This design was run with a modified .lib file in place of the original IHP SG13G2 PDK's. Gate delays, capacitances and power were changed (see the excerpt below), so these are not the results of the original IHP SG13G2. The PDK's .lef, .gds and wire RC files are unchanged.

==> src/rtl/puf_soc_pkg.sv <==
// puf_soc_pkg: shared types and default sizing for the PUF SoC challenge path.
package puf_soc_pkg;

    localparam int unsigned N_BIT_DEF   = 32;
    localparam int unsigned N_WORDS_DEF = 4;
    localparam int unsigned LEN_W_DEF   = 8;

    typedef enum logic [2:0] {
        ST_IDLE,
        ST_SHIFT,
        ST_PAD,
        ST_PUSH,
        ST_DONE
    } chal_state_e;

endpackage

==> src/rtl/puf_soc_chal_shreg.sv <==
// puf_soc_chal_shreg: N_BIT right-shifting word register with a bit-in-word
// counter. Real serial bits and padding zeros both enter through the same
// shift port. The next-state word and the next-state full flag are exported
// so the controller can capture a completed word on the very edge that fills it.
module puf_soc_chal_shreg
    import puf_soc_pkg::*;
#(
    parameter int unsigned N_BIT = N_BIT_DEF
) (
    input  logic             clk,
    input  logic             rst_n,
    input  logic             clear_i,
    input  logic             shift_en_i,
    input  logic             shift_bit_i,
    output logic [N_BIT-1:0] data_d_o,
    output logic             full_d_o
);

    localparam int unsigned     CW       = $clog2(N_BIT) + 1;
    localparam logic [CW-1:0]   FULL_CNT = CW'(N_BIT);

    logic [N_BIT-1:0] data_q, data_d;
    logic [CW-1:0]    cnt_q, cnt_d;

    // Next-state datapath: clear wins over shift; new bits enter at the MSB.
    always_comb begin
        data_d = data_q;
        cnt_d  = cnt_q;
        if (clear_i) begin
            data_d = '0;
            cnt_d  = '0;
        end else if (shift_en_i) begin
            data_d = {shift_bit_i, data_q[N_BIT-1:1]};
            cnt_d  = cnt_q + CW'(1);
        end
    end

    // Word and counter registers.
    always_ff @(posedge clk or negedge rst_n) begin
        if (!rst_n) begin
            data_q <= '0;
            cnt_q  <= '0;
        end else begin
            data_q <= data_d;
            cnt_q  <= cnt_d;
        end
    end

    assign data_d_o = data_d;
    assign full_d_o = (cnt_d == FULL_CNT);

endmodule

==> src/rtl/puf_soc_chal_ctrl.sv <==
// puf_soc_chal_ctrl: frames a variable-length serial challenge into N_BIT
// words, zero-pads the final partial word and pushes each word downstream
// over a valid/ready handshake.
// Optional SHIFT idle watchdog: define PUF_SOC_CHAL_CTRL_TIMEOUT_EN.
module puf_soc_chal_ctrl
    import puf_soc_pkg::*;
#(
    parameter int unsigned N_BIT       = N_BIT_DEF,
    parameter int unsigned N_WORDS     = N_WORDS_DEF,
`ifdef PUF_SOC_CHAL_CTRL_TIMEOUT_EN
    parameter int unsigned TIMEOUT_CYC = 1024,
`endif
    parameter int unsigned LEN_W       = LEN_W_DEF
) (
    input  logic             clk,
    input  logic             rst_n,
    input  logic             i_start,
    input  logic [LEN_W-1:0] i_len,
    input  logic             i_ser_valid,
    input  logic             i_ser_data,
    output logic             o_ser_ready,
    output logic             o_word_valid,
    output logic [N_BIT-1:0] o_word_data,
    input  logic             i_word_ready,
    output logic             o_busy,
    output logic             o_done,
    output logic             o_err
);

    localparam logic [LEN_W:0] MAX_LEN = (LEN_W + 1)'(N_BIT * N_WORDS);

    chal_state_e      state_q;
    logic [LEN_W-1:0] len_q;
    logic [LEN_W-1:0] tot_q, tot_d;
    logic             ready_q, valid_q, busy_q, done_q, err_q;
    logic [N_BIT-1:0] word_q;

    logic             accept;
    logic             len_ok;
    logic             sh_clear, sh_en, sh_bit;
    logic [N_BIT-1:0] sh_data;
    logic             sh_full;

`ifdef PUF_SOC_CHAL_CTRL_TIMEOUT_EN
    localparam int unsigned WD_W = $clog2(TIMEOUT_CYC + 1);
    logic [WD_W-1:0] wd_q;
`endif

    assign accept = (state_q == ST_SHIFT) && i_ser_valid;
    assign tot_d  = tot_q + LEN_W'(1);
    assign len_ok = (i_len != '0) && ({1'b0, i_len} <= MAX_LEN);

    // Shift register control: real bits in SHIFT, zeros in PAD, held clear while idle.
    always_comb begin
        sh_clear = (state_q == ST_IDLE) || ((state_q == ST_PUSH) && i_word_ready);
        sh_en    = accept || (state_q == ST_PAD);
        sh_bit   = (state_q == ST_SHIFT) && i_ser_data;
    end

    puf_soc_chal_shreg #(
        .N_BIT (N_BIT)
    ) u_shreg (
        .clk         (clk),
        .rst_n       (rst_n),
        .clear_i     (sh_clear),
        .shift_en_i  (sh_en),
        .shift_bit_i (sh_bit),
        .data_d_o    (sh_data),
        .full_d_o    (sh_full)
    );

    // Load sequencer with registered handshake and status outputs.
    always_ff @(posedge clk or negedge rst_n) begin
        if (!rst_n) begin
            state_q <= ST_IDLE;
            len_q   <= '0;
            tot_q   <= '0;
            ready_q <= 1'b0;
            valid_q <= 1'b0;
            busy_q  <= 1'b0;
            done_q  <= 1'b0;
            err_q   <= 1'b0;
            word_q  <= '0;
`ifdef PUF_SOC_CHAL_CTRL_TIMEOUT_EN
            wd_q    <= '0;
`endif
        end else begin
            done_q <= 1'b0;
            err_q  <= 1'b0;
            case (state_q)
                ST_IDLE: begin
                    if (i_start) begin
                        if (len_ok) begin
                            len_q   <= i_len;
                            tot_q   <= '0;
                            state_q <= ST_SHIFT;
                            ready_q <= 1'b1;
                            busy_q  <= 1'b1;
`ifdef PUF_SOC_CHAL_CTRL_TIMEOUT_EN
                            wd_q    <= '0;
`endif
                        end else begin
                            err_q <= 1'b1;
                        end
                    end
                end
                ST_SHIFT: begin
                    if (accept) begin
                        tot_q <= tot_d;
`ifdef PUF_SOC_CHAL_CTRL_TIMEOUT_EN
                        wd_q  <= '0;
`endif
                        if (sh_full) begin
                            state_q <= ST_PUSH;
                            ready_q <= 1'b0;
                            valid_q <= 1'b1;
                            word_q  <= sh_data;
                        end else if (tot_d == len_q) begin
                            state_q <= ST_PAD;
                            ready_q <= 1'b0;
                        end
                    end
`ifdef PUF_SOC_CHAL_CTRL_TIMEOUT_EN
                    else if (wd_q == WD_W'(TIMEOUT_CYC - 1)) begin
                        state_q <= ST_IDLE;
                        ready_q <= 1'b0;
                        busy_q  <= 1'b0;
                        err_q   <= 1'b1;
                        wd_q    <= '0;
                    end else begin
                        wd_q <= wd_q + WD_W'(1);
                    end
`endif
                end
                ST_PAD: begin
                    if (sh_full) begin
                        state_q <= ST_PUSH;
                        valid_q <= 1'b1;
                        word_q  <= sh_data;
                    end
                end
                ST_PUSH: begin
                    if (i_word_ready) begin
                        valid_q <= 1'b0;
                        if (tot_q == len_q) begin
                            state_q <= ST_DONE;
                            done_q  <= 1'b1;
                        end else begin
                            state_q <= ST_SHIFT;
                            ready_q <= 1'b1;
                        end
                    end
                end
                ST_DONE: begin
                    state_q <= ST_IDLE;
                    busy_q  <= 1'b0;
                end
                default: begin
                    state_q <= ST_IDLE;
                    ready_q <= 1'b0;
                    valid_q <= 1'b0;
                    busy_q  <= 1'b0;
                end
            endcase
        end
    end

    assign o_ser_ready  = ready_q;
    assign o_word_valid = valid_q;
    assign o_word_data  = word_q;
    assign o_busy       = busy_q;
    assign o_done       = done_q;
    assign o_err        = err_q;

endmodule
==> config.mk <==
export PLATFORM = ihp-sg13g2
export DESIGN_NAME = puf_soc_chal_ctrl
export DESIGN_NICKNAME = d
export VERILOG_FILES = /design/src/rtl/puf_soc_pkg.sv /design/src/rtl/puf_soc_chal_shreg.sv /design/src/rtl/puf_soc_chal_ctrl.sv
export SDC_FILE = /design/constraint.sdc
export NUM_CORES = 1
export LEC_CHECK = 0
export BUFFER_PORTS_ARGS = -buffer_cell sg13g2_buf_1
export CORE_MARGIN = 22
export CORE_UTILIZATION = 53
export DETAILED_ROUTE_END_ITERATION = 16
export LIB_FILES = /design/modified/sg13g2_stdcell_typ_1p20V_25C.lib
export PLACE_DENSITY = 0.76
export REMOVE_ABC_BUFFERS = 1
export SLEW_MARGIN = 20
export SYNTH_ARGS = -nofsm -noshare
export SYNTH_HDL_FRONTEND = slang
export SYNTH_SLANG_ARGS = --single-unit
==> constraint.sdc <==
create_clock -name clk -period 1.6 [get_ports clk]
set_input_delay 0.24 -clock clk [delete_from_list [all_inputs] [get_ports clk]]
set_output_delay 0.24 -clock clk [all_outputs]
set_load 0.03 [all_outputs]
==> ihp-sg13g2_excerpts/config.mk <==
# Some lines of ihp-sg13g2/config.mk
# A value set with ?= is a default, which the design's own settings replace.
export DONT_USE_CELLS += \
sg13g2_lgcp_1 \
sg13g2_sighold \
sg13g2_slgcp_1 \
sg13g2_dfrbp_2
export MIN_ROUTING_LAYER    ?= Metal2
export MAX_ROUTING_LAYER    ?= Metal5
==> ihp-sg13g2_excerpts/tech.lef <==
# Some lines of ihp-sg13g2/lef/sg13g2_tech.lef
LAYER Metal2
  TYPE ROUTING ;
  DIRECTION VERTICAL ;
  PITCH 0.48 ;
  WIDTH 0.20 ;
END Metal2
LAYER Metal3
  TYPE ROUTING ;
  DIRECTION HORIZONTAL ;
  PITCH 0.42 ;
  WIDTH 0.20 ;
END Metal3
LAYER Metal4
  TYPE ROUTING ;
  DIRECTION VERTICAL ;
  PITCH 0.48 ;
  WIDTH 0.20 ;
END Metal4
LAYER Metal5
  TYPE ROUTING ;
  DIRECTION HORIZONTAL ;
  PITCH 0.42 ;
  WIDTH 0.20 ;
END Metal5
# Some lines of ihp-sg13g2/lef/sg13g2_stdcell.lef
SITE CoreSite
  CLASS CORE ;
  SIZE 0.48 BY 3.78 ;
END CoreSite
==> ihp-sg13g2_excerpts/setRC.tcl <==
# Some lines of ihp-sg13g2/setRC.tcl
# Resistance in kohm and capacitance in pF, per um of wire. Final timing uses extracted values instead.
set_layer_rc -layer Metal2 -resistance 2.53519E-03 -capacitance 1.69121E-04
set_layer_rc -layer Metal3 -resistance 1.54329E-03 -capacitance 1.82832E-04
set_layer_rc -layer Metal4 -resistance 6.31424E-04 -capacitance 1.66454E-04
set_layer_rc -layer Metal5 -resistance 6.84051E-04 -capacitance 8.57431E-05
set_wire_rc -signal -resistance 2.07259E-03 -capacitance 1.73072E-04
set_wire_rc -clock -resistance 2.48603E-03 -capacitance 1.44812E-04
==> ihp-sg13g2_excerpts/modified/cells.lib <==
/* Modified .lib (not the original IHP SG13G2 values) */
/* An excerpt, not the whole library; the values are the modified ones that the flow read. Cells:
   for some kinds of gate, the type with the most total area after synthesis of run 1. Some cells of
   the worst setup path after synthesis of run 1 are included. Delay tables are given for some arcs
   of that path, cut to the rows and columns near its slews and loads. Where several tables fit an
   arc's edges, the slowest sets its delay; tables that set no delay on this path are left out.
   Further tables are examples, with their first few index points only. Other cells, attributes and
   tables are omitted. */
/* /design/modified/sg13g2_stdcell_typ_1p20V_25C.lib (modified) */
library (sg13g2_stdcell_typ_1p20V_25C) {
  delay_model : table_lookup;
  capacitive_load_unit (1,pf);
  leakage_power_unit : "1pW";
  time_unit : "1ns";
  voltage_unit : "1V";
  nom_voltage : 1.2;
  power_lut_template (POWER_7x7ds1) {
    variable_1 : input_transition_time;
    variable_2 : total_output_net_capacitance;
  }
  lu_table_template (TIMING_DELAY_7x7ds1) {
    variable_1 : input_net_transition;
    variable_2 : total_output_net_capacitance;
  }
  power_lut_template (passive_POWER_7x1ds1) {
    variable_1 : input_transition_time;
  }
  cell (sg13g2_a21oi_1) {
    area : 9.072;
    cell_leakage_power : 56.0937;
    pin (Y) {
      direction : "output";
      function : "!((A1*A2)+B1)";
      max_capacitance : 0.3;
      timing () {
        related_pin : "A1";
        timing_sense : negative_unate;
        timing_type : combinational;
        cell_rise (TIMING_DELAY_7x7ds1) {
          index_1 ("0.0186, 0.0966, 0.174");
          index_2 ("0.001, 0.0234, 0.039");
          values ( \
            "0.0501939, 0.191212, 0.287548", \
            "0.0777331, 0.225943, 0.322732", \
            "0.0928082, 0.255144, 0.353164" \
          );
        }
      }
    }
    pin (A1) {
      direction : "input";
      capacitance : 0.00325503;
    }
    pin (A2) {
      direction : "input";
      capacitance : 0.00329345;
    }
    pin (B1) {
      direction : "input";
      capacitance : 0.00310855;
    }
  }
  cell (sg13g2_and4_1) {
    area : 14.5152;
    cell_leakage_power : 132.161;
    pin (X) {
      direction : "output";
      function : "(A*B*C*D)";
      max_capacitance : 0.3;
      timing () {
        related_pin : "C";
        timing_sense : positive_unate;
        timing_type : combinational;
        cell_rise (TIMING_DELAY_7x7ds1) {
          index_1 ("0.0186, 0.0966");
          index_2 ("0.001, 0.0234, 0.039");
          values ( \
            "0.131607, 0.212325, 0.256092", \
            "0.159065, 0.240064, 0.28414" \
          );
        }
      }
    }
    pin (A) {
      direction : "input";
      capacitance : 0.00265414;
    }
    pin (B) {
      direction : "input";
      capacitance : 0.00279528;
    }
    pin (C) {
      direction : "input";
      capacitance : 0.00279013;
    }
    pin (D) {
      direction : "input";
      capacitance : 0.00279905;
    }
  }
  cell (sg13g2_buf_1) {
    area : 7.2576;
    cell_leakage_power : 61.7775;
    pin (X) {
      direction : "output";
      function : "A";
      max_capacitance : 0.3;
      timing () {
        related_pin : "A";
        timing_sense : positive_unate;
        timing_type : combinational;
        cell_rise (TIMING_DELAY_7x7ds1) {
          index_1 ("0.0186, 0.0966, 0.174");
          index_2 ("0.001, 0.0234, 0.039, 0.0648");
          values ( \
            "0.0472159, 0.109549, 0.150946, 0.219278", \
            "0.0788256, 0.141767, 0.183231, 0.251455", \
            "0.0985986, 0.16224, 0.203626, 0.271965" \
          );
        }
      }
    }
    pin (A) {
      direction : "input";
      capacitance : 0.00221812;
    }
  }
  cell (sg13g2_dfrbpq_1) {
    area : 48.9888;
    cell_leakage_power : 393.097;
    pin (Q) {
      direction : "output";
      function : "IQ";
      max_capacitance : 0.3;
      timing () {
        related_pin : "CLK";
        timing_sense : non_unate;
        timing_type : rising_edge;
        cell_rise (TIMING_DELAY_7x7ds1) {
          index_1 ("0.0186, 0.0966");
          index_2 ("0.001, 0.0234, 0.039");
          values ( \
            "0.0969134, 0.137365, 0.164221", \
            "0.120207, 0.161015, 0.187943" \
          );
        }
      }
    }
    pin (CLK) {
      direction : "input";
      capacitance : 0.00274198;
      internal_power () {
        rise_power (passive_POWER_7x1ds1) {
          index_1 ("0.0186, 0.0966");
          values ( \
            "0.0198842, 0.0191889" \
          );
        }
      }
    }
    pin (D) {
      direction : "input";
      capacitance : 0.00140542;
    }
    pin (RESET_B) {
      direction : "input";
      capacitance : 0.00503579;
    }
    ff (IQ,IQN) {
      clear : "RESET_B'";
      clocked_on : "CLK";
      next_state : "D";
    }
  }
  cell (sg13g2_inv_1) {
    area : 5.4432;
    cell_leakage_power : 26.4613;
    pin (Y) {
      direction : "output";
      function : "!(A)";
      max_capacitance : 0.3;
      timing () {
        related_pin : "A";
        timing_sense : negative_unate;
        timing_type : combinational;
        cell_rise (TIMING_DELAY_7x7ds1) {
          index_1 ("0.0186, 0.0966, 0.174");
          index_2 ("0.001, 0.0234");
          values ( \
            "0.0211816, 0.0874438", \
            "0.0410284, 0.1312", \
            "0.0509431, 0.165861" \
          );
        }
      }
    }
    pin (A) {
      direction : "input";
      capacitance : 0.00361299;
    }
  }
  cell (sg13g2_mux2_1) {
    area : 18.144;
    cell_leakage_power : 167.511;
    pin (X) {
      direction : "output";
      function : "(!S*A0)+(S*A1)";
      max_capacitance : 0.3;
      timing () {
        related_pin : "S";
        timing_sense : negative_unate;
        timing_type : combinational;
        when : "(A0 * !A1)";
        cell_fall (TIMING_DELAY_7x7ds1) {
          index_1 ("0.0966, 0.174");
          index_2 ("0.001, 0.0234");
          values ( \
            "0.135874, 0.188018", \
            "0.15268, 0.204731" \
          );
        }
      }
      internal_power () {
        related_pin : "S";
        rise_power (POWER_7x7ds1) {
          index_1 ("0.0186, 0.0966, 0.174");
          index_2 ("0.001, 0.0234");
          values ( \
            "0.0121629, 0.0126729", \
            "0.0120405, 0.0125246", \
            "0.0119987, 0.0123879" \
          );
        }
      }
    }
    pin (A0) {
      direction : "input";
      capacitance : 0.00278055;
    }
    pin (A1) {
      direction : "input";
      capacitance : 0.00288461;
    }
    pin (S) {
      direction : "input";
      capacitance : 0.00505031;
    }
  }
  cell (sg13g2_nand2_1) {
    area : 7.2576;
    cell_leakage_power : 39.8103;
    pin (Y) {
      direction : "output";
      function : "!(A*B)";
      max_capacitance : 0.3;
      timing () {
        related_pin : "A";
        timing_sense : negative_unate;
        timing_type : combinational;
        cell_fall (TIMING_DELAY_7x7ds1) {
          index_1 ("0.0966, 0.174");
          index_2 ("0.001, 0.0234");
          values ( \
            "0.0476381, 0.149039", \
            "0.0591954, 0.181078" \
          );
        }
      }
      internal_power () {
        related_pin : "B";
        rise_power (POWER_7x7ds1) {
          index_1 ("0.0186, 0.0966, 0.174");
          index_2 ("0.001, 0.0234, 0.039");
          values ( \
            "0.00195651, 0.00210449, 0.00207974", \
            "0.0018035, 0.00196796, 0.00197317", \
            "0.00192019, 0.0019061, 0.00194332" \
          );
        }
      }
    }
    pin (A) {
      direction : "input";
      capacitance : 0.00253962;
    }
    pin (B) {
      direction : "input";
      capacitance : 0.00262075;
    }
  }
  cell (sg13g2_nor2_1) {
    area : 7.2576;
    cell_leakage_power : 53.071;
    pin (Y) {
      direction : "output";
      function : "!(A+B)";
      max_capacitance : 0.3;
    }
    pin (A) {
      direction : "input";
      capacitance : 0.00304068;
    }
    pin (B) {
      direction : "input";
      capacitance : 0.00291906;
    }
  }
  cell (sg13g2_nor4_1) {
    area : 10.8864;
    pin (Y) {
      direction : "output";
      function : "!(A+B+C+D)";
      max_capacitance : 0.3;
      timing () {
        related_pin : "A";
        timing_sense : negative_unate;
        timing_type : combinational;
        cell_rise (TIMING_DELAY_7x7ds1) {
          index_1 ("0.0186, 0.0966");
          index_2 ("0.001, 0.0234");
          values ( \
            "0.105442, 0.348168", \
            "0.128457, 0.371892" \
          );
        }
      }
    }
    pin (A) {
      direction : "input";
      capacitance : 0.00298675;
    }
    pin (B) {
      direction : "input";
      capacitance : 0.003003;
    }
    pin (C) {
      direction : "input";
      capacitance : 0.00297233;
    }
    pin (D) {
      direction : "input";
      capacitance : 0.00283259;
    }
  }
  cell (sg13g2_o21ai_1) {
    area : 9.072;
    cell_leakage_power : 73.4512;
    pin (Y) {
      direction : "output";
      function : "!((A1+A2)*B1)";
      max_capacitance : 0.3;
      timing () {
        related_pin : "A1";
        timing_sense : negative_unate;
        timing_type : combinational;
        cell_rise (TIMING_DELAY_7x7ds1) {
          index_1 ("0.0186, 0.0966");
          index_2 ("0.001, 0.0234, 0.039");
          values ( \
            "0.0487943, 0.163248, 0.241618", \
            "0.0696043, 0.186903, 0.265481" \
          );
        }
      }
    }
    pin (A1) {
      direction : "input";
      capacitance : 0.00340527;
    }
    pin (A2) {
      direction : "input";
      capacitance : 0.00337401;
    }
    pin (B1) {
      direction : "input";
      capacitance : 0.00324173;
    }
  }
  cell (sg13g2_or3_1) {
    area : 12.7008;
    cell_leakage_power : 54.8653;
    pin (X) {
      direction : "output";
      function : "(A+B+C)";
      max_capacitance : 0.3;
      timing () {
        related_pin : "A";
        timing_sense : positive_unate;
        timing_type : combinational;
        cell_rise (TIMING_DELAY_7x7ds1) {
          index_1 ("0.0186, 0.0966");
          index_2 ("0.001, 0.0234, 0.039");
          values ( \
            "0.050354, 0.103114, 0.137207", \
            "0.0822448, 0.135312, 0.169375" \
          );
        }
      }
    }
    pin (A) {
      direction : "input";
      capacitance : 0.00324279;
    }
    pin (B) {
      direction : "input";
      capacitance : 0.00315954;
    }
    pin (C) {
      direction : "input";
      capacitance : 0.00300385;
    }
  }
  cell (sg13g2_xnor2_1) {
    area : 14.5152;
    cell_leakage_power : 77.9068;
    pin (Y) {
      direction : "output";
      function : "!(A^B)";
      max_capacitance : 0.3;
    }
    pin (A) {
      direction : "input";
      capacitance : 0.00494718;
    }
    pin (B) {
      direction : "input";
      capacitance : 0.00447771;
    }
  }
  cell (sg13g2_xor2_1) {
    area : 14.5152;
    pin (X) {
      direction : "output";
      function : "(A^B)";
      max_capacitance : 0.3;
      timing () {
        related_pin : "B";
        timing_sense : non_unate;
        timing_type : combinational;
        cell_rise (TIMING_DELAY_7x7ds1) {
          index_1 ("0.0186, 0.0966");
          index_2 ("0.001, 0.0234, 0.039");
          values ( \
            "0.0423227, 0.153818, 0.22957", \
            "0.0644349, 0.18085, 0.256977" \
          );
        }
      }
    }
    pin (A) {
      direction : "input";
      capacitance : 0.00505584;
    }
    pin (B) {
      direction : "input";
      capacitance : 0.00451934;
    }
  }
}
(results with the modified .lib)
== Use of the excerpt's cells after synthesis of run 1 ==
{| class="wikitable"
|+ Instances and area
! library cell !! number !! area (um2)
|-
| dfrbpq_1 || 94 || 4604.9
|-
| mux2_1 || 44 || 798.3
|-
| nand2_1 || 78 || 566.1
|-
| a21oi_1 || 39 || 353.8
|-
| xnor2_1 || 13 || 188.7
|-
| nor2_1 || 23 || 166.9
|-
| buf_1 || 15 || 108.9
|-
| and4_1 || 6 || 87.1
|-
| xor2_1 || 6 || 87.1
|-
| nor4_1 || 7 || 76.2
|-
| o21ai_1 || 6 || 54.4
|-
| inv_1 || 7 || 38.1
|-
| or3_1 || 2 || 25.4
|-
| other types (14) || 64 || 645.8
|-
| total || 404 || 7801.8
|}

== Worst setup path after synthesis of run 1, arc by arc ==
OpenSTA, ideal clock, no wires.

* Path type: input -> register
* Input arrival: 0.2400 ns

{| class="wikitable"
|+ Arcs
! library cell !! arc !! edge in and out !! input transition (ns) !! load capacitance (pF) !! cell delay (ns)
|-
| nor4_1 || A to Y || fall to rise || 0.0000 || 0.0054 || 0.1477
|-
| nand2_1 || A to Y || rise to fall || 0.1380 || 0.0076 || 0.0870
|-
| xor2_1 || B to X || fall to rise || 0.0673 || 0.0086 || 0.0948
|-
| and4_1 || C to X || rise to rise || 0.0825 || 0.0022 || 0.1586
|-
| buf_1 || A to X || rise to rise || 0.0359 || 0.0235 || 0.1171
|-
| buf_1 || A to X || rise to rise || 0.0991 || 0.0405 || 0.1880
|-
| mux2_1 || S to X || rise to fall || 0.1644 || 0.0014 || 0.1516
|}

* Arrival time: 1.1847 ns
* Required time: 1.5260 ns
* Slack: 0.3413 ns

(results with the modified .lib)
==> results.yml, run 1 <==
worst_setup_path:
  reg2reg_from: "tot_q[0]$_DFFE_PN0P_"
  critPathMaxFanout: 8
  cp-end-kind: "register"
  cp-start-kind: "register"
  reg2reg_to: "state_q[1]$_DFFE_PN0P_"
  crit_required_ps: 1840
  worst-endpoint-arrival_ps: 1500
  path_class: "register to register"
  r2r_cells: 6
  regToRegSetupSlack_ps: 340
global_routing:
  grt_max_degree: 17
  antenna_found_initial: 0
  grt_use_total: 0.0675
  grt.overflow.total: 0
  grt_pass1_vias: 3328
  grt_pass1_wl_mm: 20.8
drt:
  ant_nets: 0
  drc: 0
  drt_iter0_drc: 146
  firstDrtPassIters: 4
  viasPerCell: 6.35
  wl_mm: 12.8
  vias: 3143
  routedWlPerCell_um: 25.8
cells_and_area:
  drive_gt1_frac: 0.0505
  finalInstanceArea_mm2: 0.00873
  layout.cells.non_filler: 495
  nNetsFinal: 509
  diodes: 0
  synthToLayoutAreaGrowth_pct: 11.9
sta:
  final-hold-violation-count: 0
  slew_headroom: 0.827
  fin_skew_ps: 7.52
  rsz0062_at_grt: "no"
  max_freq_mhz: 795
  period_needed_ps: 1260
  drv_fanout: 1
  final_max_slew_viol_count: 0
  fin_hold_ws_ps: 88.0
  period_share: 0.786
  setup_viol: 0
  tns_ps: 0
  tightest_slew_ps: 434
min_path:
  hold_path_depth: 2
  holdPathEnd: "len_q[5]$_DFFE_PN0P_"
  hold_start: "i_len[5]"
  hold_class: "input port to register"
floorplanning:
  ios: 51
  nWellTaps: 0
  start_util: 0.550
  fp.dieH_um: 165
  die_w_um: 165
  fp-row-count: 31
  die-area_mm2: 0.0273
  core-area_mm2: 0.0142
clocking:
  clk_latency_ps: 320
  clock_sinks: 94
  clk_path_buf_depth: 2
  ctsResizeCount: 0
  hold_buffers: 0
  clk_pin_slew_worst_paths_ps: 30
  cts_tree: "built"
  post-cts-setup-buffers: 0
  cts_buffers: 17
  cts-root-buf: "buf_4"
  cts_max_level: 4
yosys:
  ys_warn_count: 1
  ys_seq_area_frac: 0.590
  ys_types: 27
  synth_seq_cells: 94
  synth_area_mm2: 0.00780
  synth_area_per_cell_um2: 19.3
  synthCells: 404
placed_design:
  place_inst: 476
  placed_area_mm2: 0.00832
  place_congestion: 0.501
  io_buffers: 50
  hpwl_mm: 9.83
run_status:
  failed_checks: "fanout limit"
  status: "complete, but fails checks"
pwr:
  p_per_area_mw_per_mm2: 1060
  power_uw: 9240
  p_leak_uw: 0.205
  irDropWorstVdd_mv: 13.3
run:
  cap_violations: 0
-- layer usage --
layer | GRT usage | wire [µm] | up-vias
Metal1 | - | - | 1643
Metal2 | 0.177 | 7030 | 1447
Metal3 | 0.102 | 5570 | 51
Metal4 | 0 | 155 | 2
Metal5 | 0 | 6 | -
-- synthesized netlist by cell type, drive strengths merged --
master   n  area [µm²]
xnor2   13         189
or2      2        18.1
and3     2        25.4
a22oi    4        43.4
buf     23         181
or4      1        14.5
nand2b   9        81.6
nor3    11        99.8
dfrbpq  94        4600
nor4     7        76.2
nand2   78         566
a221oi   4        58.1
o21ai    6        54.4
nand3    8        72.6
inv      7        38.1
a21oi   40         368
nand3b   2        25.4
and2     4        36.3
a21o     3        38.1
or3      2        25.4
nor2b    5        45.4
and4     6        87.1
nor2    23         167
mux2    44         798
xor2     6        87.1
-- registers in the layout, summed over array words and instances (netlist names), 3 cells and up --
signal          count
tot_q               8
len_q               8
o_word_data        32
u_shreg.data_q     32
state_q             3
u_shreg.cnt_q       6
-- critical path, stage by stage, from the launching register on --
cell and delay [ps]:
dfrbpq_1 170, and4_1 210, and3_1 190, mux2_1 140, or4_1 170, a22oi_1 150, a21o_1 160
-- worst max path at each step --
stage / start / to / slack (ps) / depth (start not counted)
after floorplan: i_ser_valid / state_q[1]$_DFFE_PN0P_ / -550 / 6
after global placement: i_len[3] / o_ser_ready$_DFFE_PN0P_ / 180 / 8
after global routing: tot_q[1]$_DFFE_PN0P_ / state_q[1]$_DFFE_PN0P_ / 270 / 6
after detailed placement: i_len[3] / o_ser_ready$_DFFE_PN0P_ / 160 / 8
final: tot_q[0]$_DFFE_PN0P_ / state_q[1]$_DFFE_PN0P_ / 340 / 6
after CTS: tot_q[0]$_DFFE_PN0P_ / state_q[1]$_DFFE_PN0P_ / 330 / 6
-- layout by cell type (no fill, tap or decap), drive strengths merged --
cell	count
buf	114
dfrbpq	94
nand2	78
mux2	44
a21oi	40
nor2	23
xnor2	13
nor3	11
nand2b	9
nand3	8
inv	7
nor4	7
xor2	6
o21ai	6
and4	6
nor2b	5
a22oi	4
a221oi	4
and2	4
a21o	3
nand3b	2
or2	2
or3	2
and3	2
or4	1
-- through the flow --
| step | util | worst slack [ps] |
|---|---|---|
| 3_3_place_gp | 0.587 | 179 |
| 5_1_grt | 0.616 | 269 |
| 6_report | 0.616 | 343 |
| 3_5_place_dp | 0.587 | 159 |
| 4_1_cts | 0.616 | 333 |
| 2_1_floorplan | - | -547 |
-- report_power, final --
group / switching (µW) / total, µW / internal, µW
clock: 554 / 1330 / 776
combinational: 714 / 1350 / 640
sequential: 179 / 6560 / 6380
total: 1450 / 9240 / 7790
-- kinds of logic after synthesis --
| family | after synthesis | synth area share |
|---|---|---|
| compound gates | 57 | 0.0721 |
| xor+xnor | 19 | 0.0353 |
| buf+inv | 30 | 0.0281 |
| flops | 94 | 0.590 |
| mux | 44 | 0.102 |
| simple gates | 160 | 0.172 |
-- cell type report --
cell class              instances  area, µm²
fillers                       696       5450
flip-flops and latches         94       4600
multi-input cells             280       2980
repair buffers                 95        699
clock buffers                  19        410
inverters                       7       38.1
Power figures use the tool's default switching activity.
==> run 2, diff against run 1 <==
Settings changed: ABC_AREA from default to 1.
Clock period 1.6 ns to 1.2 ns, I/O delays scaled along.
(results with the modified .lib)
==> run 2 against run 1 <==
The flow still finishes with violations (fanout limit). Largest power group unchanged. Routed wire length increased by 0.14%. Sequential share of layout area decreased by 1.9 points. Combinational power up 96%. Worst hold slack lost 63 ps. Worst setup slack got worse by 340 ps. Critical endpoint is now o_word_data[21]$_DFFE_PN0P_. Flip-flop and latch count is the same.
==> results.yml, run 2 <==
run_status:
  status: "complete, but fails checks"
  failed_checks: "fanout limit"
sta:
  max_freq_mhz: 834
  fin_skew_ps: 5.52
  drv_fanout: 1
  tightest_slew_ps: 182
  fin_hold_ws_ps: 24.9
  period_share: 1.00
  final-hold-violation-count: 0
  tns_ps: 0
  rsz0062_at_grt: "yes"
  final_max_slew_viol_count: 0
  setup_viol: 0
  period_needed_ps: 1200
  slew_headroom: 0.927
min_path:
  hold_class: "input port to register"
  hold_path_depth: 2
global_routing:
  antenna_found_initial: 0
  grt_use_total: 0.0651
  grt_max_degree: 17
  grt_pass1_vias: 3161
  grt.overflow.total: 0
  grt_pass1_wl_mm: 19.8
drt:
  drt_iter0_drc: 170
  dr_wl_metal4_um: 285
  firstDrtPassIters: 4
  drc: 0
  vias: 3090
  metal2Wirelength_mm: 7.15
  ant_nets: 0
  routedWlPerCell_um: 23.9
  wl_mm: 12.8
  viasPerCell: 5.79
  dr_wl_metal3_mm: 5.34
yosys:
  synth_seq_cells: 94
  synth_most_common_cell: "dfrbpq_1"
  ys_warn_count: 1
  yosys-top-cells-area: "dfrbpq_1, mux2_1, o21ai_1"
  synth_ff_type: "dfrbpq_1"
  synth_top_area_cell: "dfrbpq_1"
  synth_top_area_frac: 0.602
  netlist_top_cells_count: "dfrbpq_1, o21ai_1, inv_1, a21oi_1, mux2_1"
  ys_types: 24
  synth_area_mm2: 0.00765
  ys_seq_area_frac: 0.602
  synth_area_per_cell_um2: 18.9
  synthCells: 404
cells_and_area:
  diodes: 0
  drive_gt1_frac: 0.148
  synthToLayoutAreaGrowth_pct: 18.5
  nNetsFinal: 548
  final_cell_mix: "dfrbpq_1, buf_1, o21ai_1"
  final_common_cell: "dfrbpq_1"
clocking:
  cts_max_level: 4
  cts-root-buf: "buf_4"
  clk_path_buf_depth: 2
  clk_latency_ps: 320
  cts_buffers: 17
  cts_tree: "built"
  clk_pin_slew_worst_paths_ps: 30
  clock_sinks: 94
worst_setup_path:
  critPathMaxFanout: 5
  crit_required_ps: 1440
  cp-end-kind: "register"
  r2r_cells: 12
  path_class: "register to register"
  cp-start-kind: "register"
  worst-endpoint-arrival_ps: 1440
floorplanning:
  core-area_mm2: 0.0141
  fp-row-count: 31
  die_w_um: 164
  start_util: 0.544
  fp.dieH_um: 164
  nWellTaps: 0
  ios: 51
  die-area_mm2: 0.0269
pwr:
  irDropWorstVdd_mv: 24.1
  p_leak_uw: 0.197
  p_per_area_mw_per_mm2: 1530
placed_design:
  place_congestion: 0.497
  hpwl_mm: 9.67
  io_buffers: 50
run:
  cap_violations: 0
==> run 2: worst paths after layout <==
path | start | to | slack (ps)
setup / recovery | state_q[2]$_DFFE_PN0P_ | o_word_data[21]$_DFFE_PN0P_ | 0.4
hold / removal | i_len[3] | len_q[3]$_DFFE_PN0P_ | 20
setup reg to reg | state_q[2]$_DFFE_PN0P_ | o_word_data[21]$_DFFE_PN0P_ | 0.4
hold reg to reg | o_ser_ready$_DFFE_PN0P_ | o_ser_ready$_DFFE_PN0P_ | 190
max in group asynchronous | rst_n | u_shreg.data_q[26]$_DFF_PN0_ | 720
min in group asynchronous | rst_n | o_word_data[28]$_DFFE_PN0P_ | 120
==> run 2: kinds of logic (layout without fill, tap and decap cells) <==
logic type	after synthesis	in the layout	share of synthesized area
flops	94	94	0.602
simple gates	102	102	0.113
xor+xnor	13	13	0.0247
mux	39	39	0.0925
compound gates	93	93	0.111
buf+inv	63	193	0.0574
==> run 2: report_power, final <==
part / switching (µW) / total, µW / internal, µW
clock network: 725 / 1760 / 1030
logic: 1530 / 2650 / 1120
registers: 243 / 9490 / 9250
total: 2490 / 13900 / 11400
==> run 2: critical path, stage by stage (launching register included) <==
cell,delay [ps]
dfrbpq_2,130
nor2_2,60
nand3_1,110
nand2_2,50
nand4_1,100
buf_2,100
nor2_2,50
nand2_2,60
buf_2,80
nor2_2,80
buf_8,100
buf_1,80
mux2_1,130
==> run 2: layer usage <==
metal	vias to the layer above	GRT usage	share of wire
Metal1	1689	-	-
Metal2	1336	0.169	0.56
Metal3	65	0.0995	0.42
Metal4	0	0.000862	0.022
Metal5	-	0	0
==> run 2: stage by stage <==
| step | area [µm²] | utilization | total power (µW) | instances | setup slack (ps) |
|---|---|---|---|---|---|
| after floorplan | 7470 | - | 11300 | 388 | -620 |
| after global placement | 8380 | 0.596 | 12000 | 500 | -3.60 |
| after detailed placement | 8380 | 0.596 | 12100 | 500 | -42.7 |
| after CTS | 8830 | 0.628 | 13800 | 521 | 10.8 |
| after global routing | 9060 | 0.645 | 14400 | 534 | -123 |
| final | 9060 | 0.645 | 13900 | 534 | 0.408 |
==> run 2: area by class of cell <==
type	instances	area (µm²)
fillers	666	5000
inverters	47	258
multi-input cells	247	2650
clock buffers	19	410
flip-flops and latches	94	4610
repair buffers	127	1140
==> run 2: repair_timing <==
action	CTS	global route
endpoints found under the hold margin	1	0
setup endpoints to repair	25	42
gates resized for setup	5	29
cloned	0	0
setup buffers	1	13
hold buffers	1	0
pin swaps	0	7
==> run 3, diff against run 2 <==
Settings changed: ABC_CLOCK_PERIOD_IN_PS from default to 1200, BUFFER_PORTS_ARGS -buffer_cell sg13g2_buf_1 to -buffer_cell sg13g2_buf_2.
(results with the modified .lib)
==> run 3 against run 2 <==
The flow still finishes with violations (fanout limit). Sequential power about the same. Global-route usage is essentially flat. Total power is 2.2% higher. Critical path type unchanged. Worst hold slack worse by 4.4 ps. Clock power about the same. Die area is the same. Register-to-register slack better by 20 ps.
==> results.yml, run 3 (same netlist as run 2, synthesis figures left out) <==
sta:
  fin_skew_ps: 2.27
  setup_viol: 0
  max_freq_mhz: 851
  tns_ps: 0
  tightest_slew_ps: 229
  final_max_slew_viol_count: 0
  drv_fanout: 1
  slew_headroom: 0.909
  rsz0062_at_grt: "yes"
  final-hold-violation-count: 0
  period_share: 0.979
  period_needed_ps: 1170
clocking:
  cts_tree: "built"
  cts_buffers: 17
  clk_latency_ps: 320
  cts_max_level: 4
  clk_path_buf_depth: 2
  clock_sinks: 94
  clk_pin_slew_worst_paths_ps: 30
  cts-root-buf: "buf_4"
global_routing:
  grt_pass1_vias: 3138
  grt.overflow.total: 0
  grt_max_degree: 17
  grt_pass1_wl_mm: 19.8
  antenna_found_initial: 0
  grt_use_total: 0.0650
floorplanning:
  ios: 51
  core-area_mm2: 0.0141
  fp.dieH_um: 164
  die-area_mm2: 0.0269
  nWellTaps: 0
  die_w_um: 164
  fp-row-count: 31
  start_util: 0.544
cells_and_area:
  final_common_cell: "dfrbpq_1"
  fillers: 667
  multiInputGateArea_mm2: 0.00269
  finalInstanceArea_mm2: 0.00926
  drive_gt1_frac: 0.228
  final_cell_mix: "dfrbpq_1, buf_2, buf_1"
  synthToLayoutAreaGrowth_pct: 21.1
  diodes: 0
  seqCellArea_mm2: 0.00461
  nNetsFinal: 557
run:
  cap_violations: 0
pwr:
  pwr-share-clk: 0.125
  combinationalPowerShare: 0.209
  irDropWorstVdd_mv: 45.4
  p_switching_uw: 2590
  p_per_area_mw_per_mm2: 1530
  p_leak_uw: 0.194
  swShare: 0.183
  internal_power_uw: 11600
  seqPwrFrac: 0.666
worst_setup_path:
  cp-end-kind: "register"
  critPathMaxFanout: 6
  slowest_stage: "nand4_1"
  max_stage_delay_ps: 170
  crit_required_ps: 1440
  worstPathBufferInverterCount: 1
  path_cells: "nand4_1 > nor2b_2 > nand3_1 > nand2_1 > nand2_1 > inv_1 > nand3_1 > nand2_1 > nand2_1 > o21ai_1 > nand2_2 > o21ai_1"
  path_delay_family: "simple AND/OR/NAND/NOR gates"
  cpMostUsedCell: "nand2_1"
  path_class: "register to register"
  worst-endpoint-arrival_ps: 1410
  cp-start-kind: "register"
drt:
  wl_mm: 12.7
  firstDrtPassIters: 4
  viasPerCell: 5.88
  ant_nets: 0
  drc: 0
  routedWlPerCell_um: 23.4
  vias: 3193
  drt_iter0_drc: 193
placed_design:
  hpwl_mm: 9.80
  io_buffers: 50
  place_congestion: 0.496
  placed_area_mm2: 0.00857
min_path:
  hold_class: "input port to register"
run_status:
  status: "complete, but fails checks"
  failed_checks: "fanout limit"
-- run 3: area by class of cell --
class                           instances  area share
Multi-Input combinational cell        247       0.290
Sequential cell                        94       0.498
Timing Repair Buffer                  136       0.140
Inverter                               47      0.0278
Clock buffer                           19      0.0443
-- run 3: repair_timing --
item	in CTS	in global routing
setup buffers	10	4
setup endpoints to repair	15	57
gates resized for setup	5	24
pin swaps	2	7
hold buffers	1	5
endpoints found under the hold margin	1	5
-- run 3: power groups by stage --
stage          clock, µW  sequential [µW]  combinational, µW
6_report            1780             9470               2960
5_1_grt             1910             9500               3280
4_1_cts             1810             9460               2760
3_5_place_dp           0             9540               2700
3_3_place_gp           0             9530               2590
2_1_floorplan          0             9510               1760
-- run 3: worst reg2reg max path: cells and delay by family (launching register included) --
kind	cells	stage delay (ps)
AOI/OAI and AO/OA	2	120
and+or+nand+nor	9	790
buffers and inverters	1	30
DFF	1	140
-- run 3: per-stage QoR --
stage | setup slack [ps] | hold slack, ps | utilization | total power (µW) | cells
after detailed placement | -61.4 | 185 | 0.609 | 12200 | 508
after floorplan | -620 | 193 | - | 11300 | 388
after global placement | -1.08 | 184 | 0.609 | 12100 | 508
after CTS | -5.78 | 0.330 | 0.646 | 14000 | 538
after global routing | -108 | 0.214 | 0.659 | 14700 | 543
final | 25.4 | 20.5 | 0.659 | 14200 | 543
-- run 3: routing by layer --
layer / share of wire / vias to the layer above / wire length (µm) / global-route usage
Metal1: - / 1708 / - / -
Metal2: 0.56 / 1441 / 7090 / 0.171
Metal3: 0.43 / 44 / 5410 / 0.0976
Metal4: 0.014 / 0 / 184 / 0
Metal5: 0 / - / 0 / 0
-- run 3: final timing paths --
check                                               to  cells after the start                    start  slack (ps)
max in group asynchronous  o_word_data[13]$_DFFE_PN0P_                      3                    rst_n         730
hold / removal                    len_q[5]$_DFFE_PN0P_                      2                 i_len[5]          20
min in group asynchronous         len_q[7]$_DFFE_PN0P_                      2                    rst_n         130
setup reg to reg                state_q[1]$_DFFE_PN0P_                     12     tot_q[1]$_DFFE_PN0P_          30
setup / recovery                state_q[1]$_DFFE_PN0P_                     12     tot_q[1]$_DFFE_PN0P_          30
hold reg to reg                o_ser_ready$_DFFE_PN0P_                      2  o_ser_ready$_DFFE_PN0P_         190
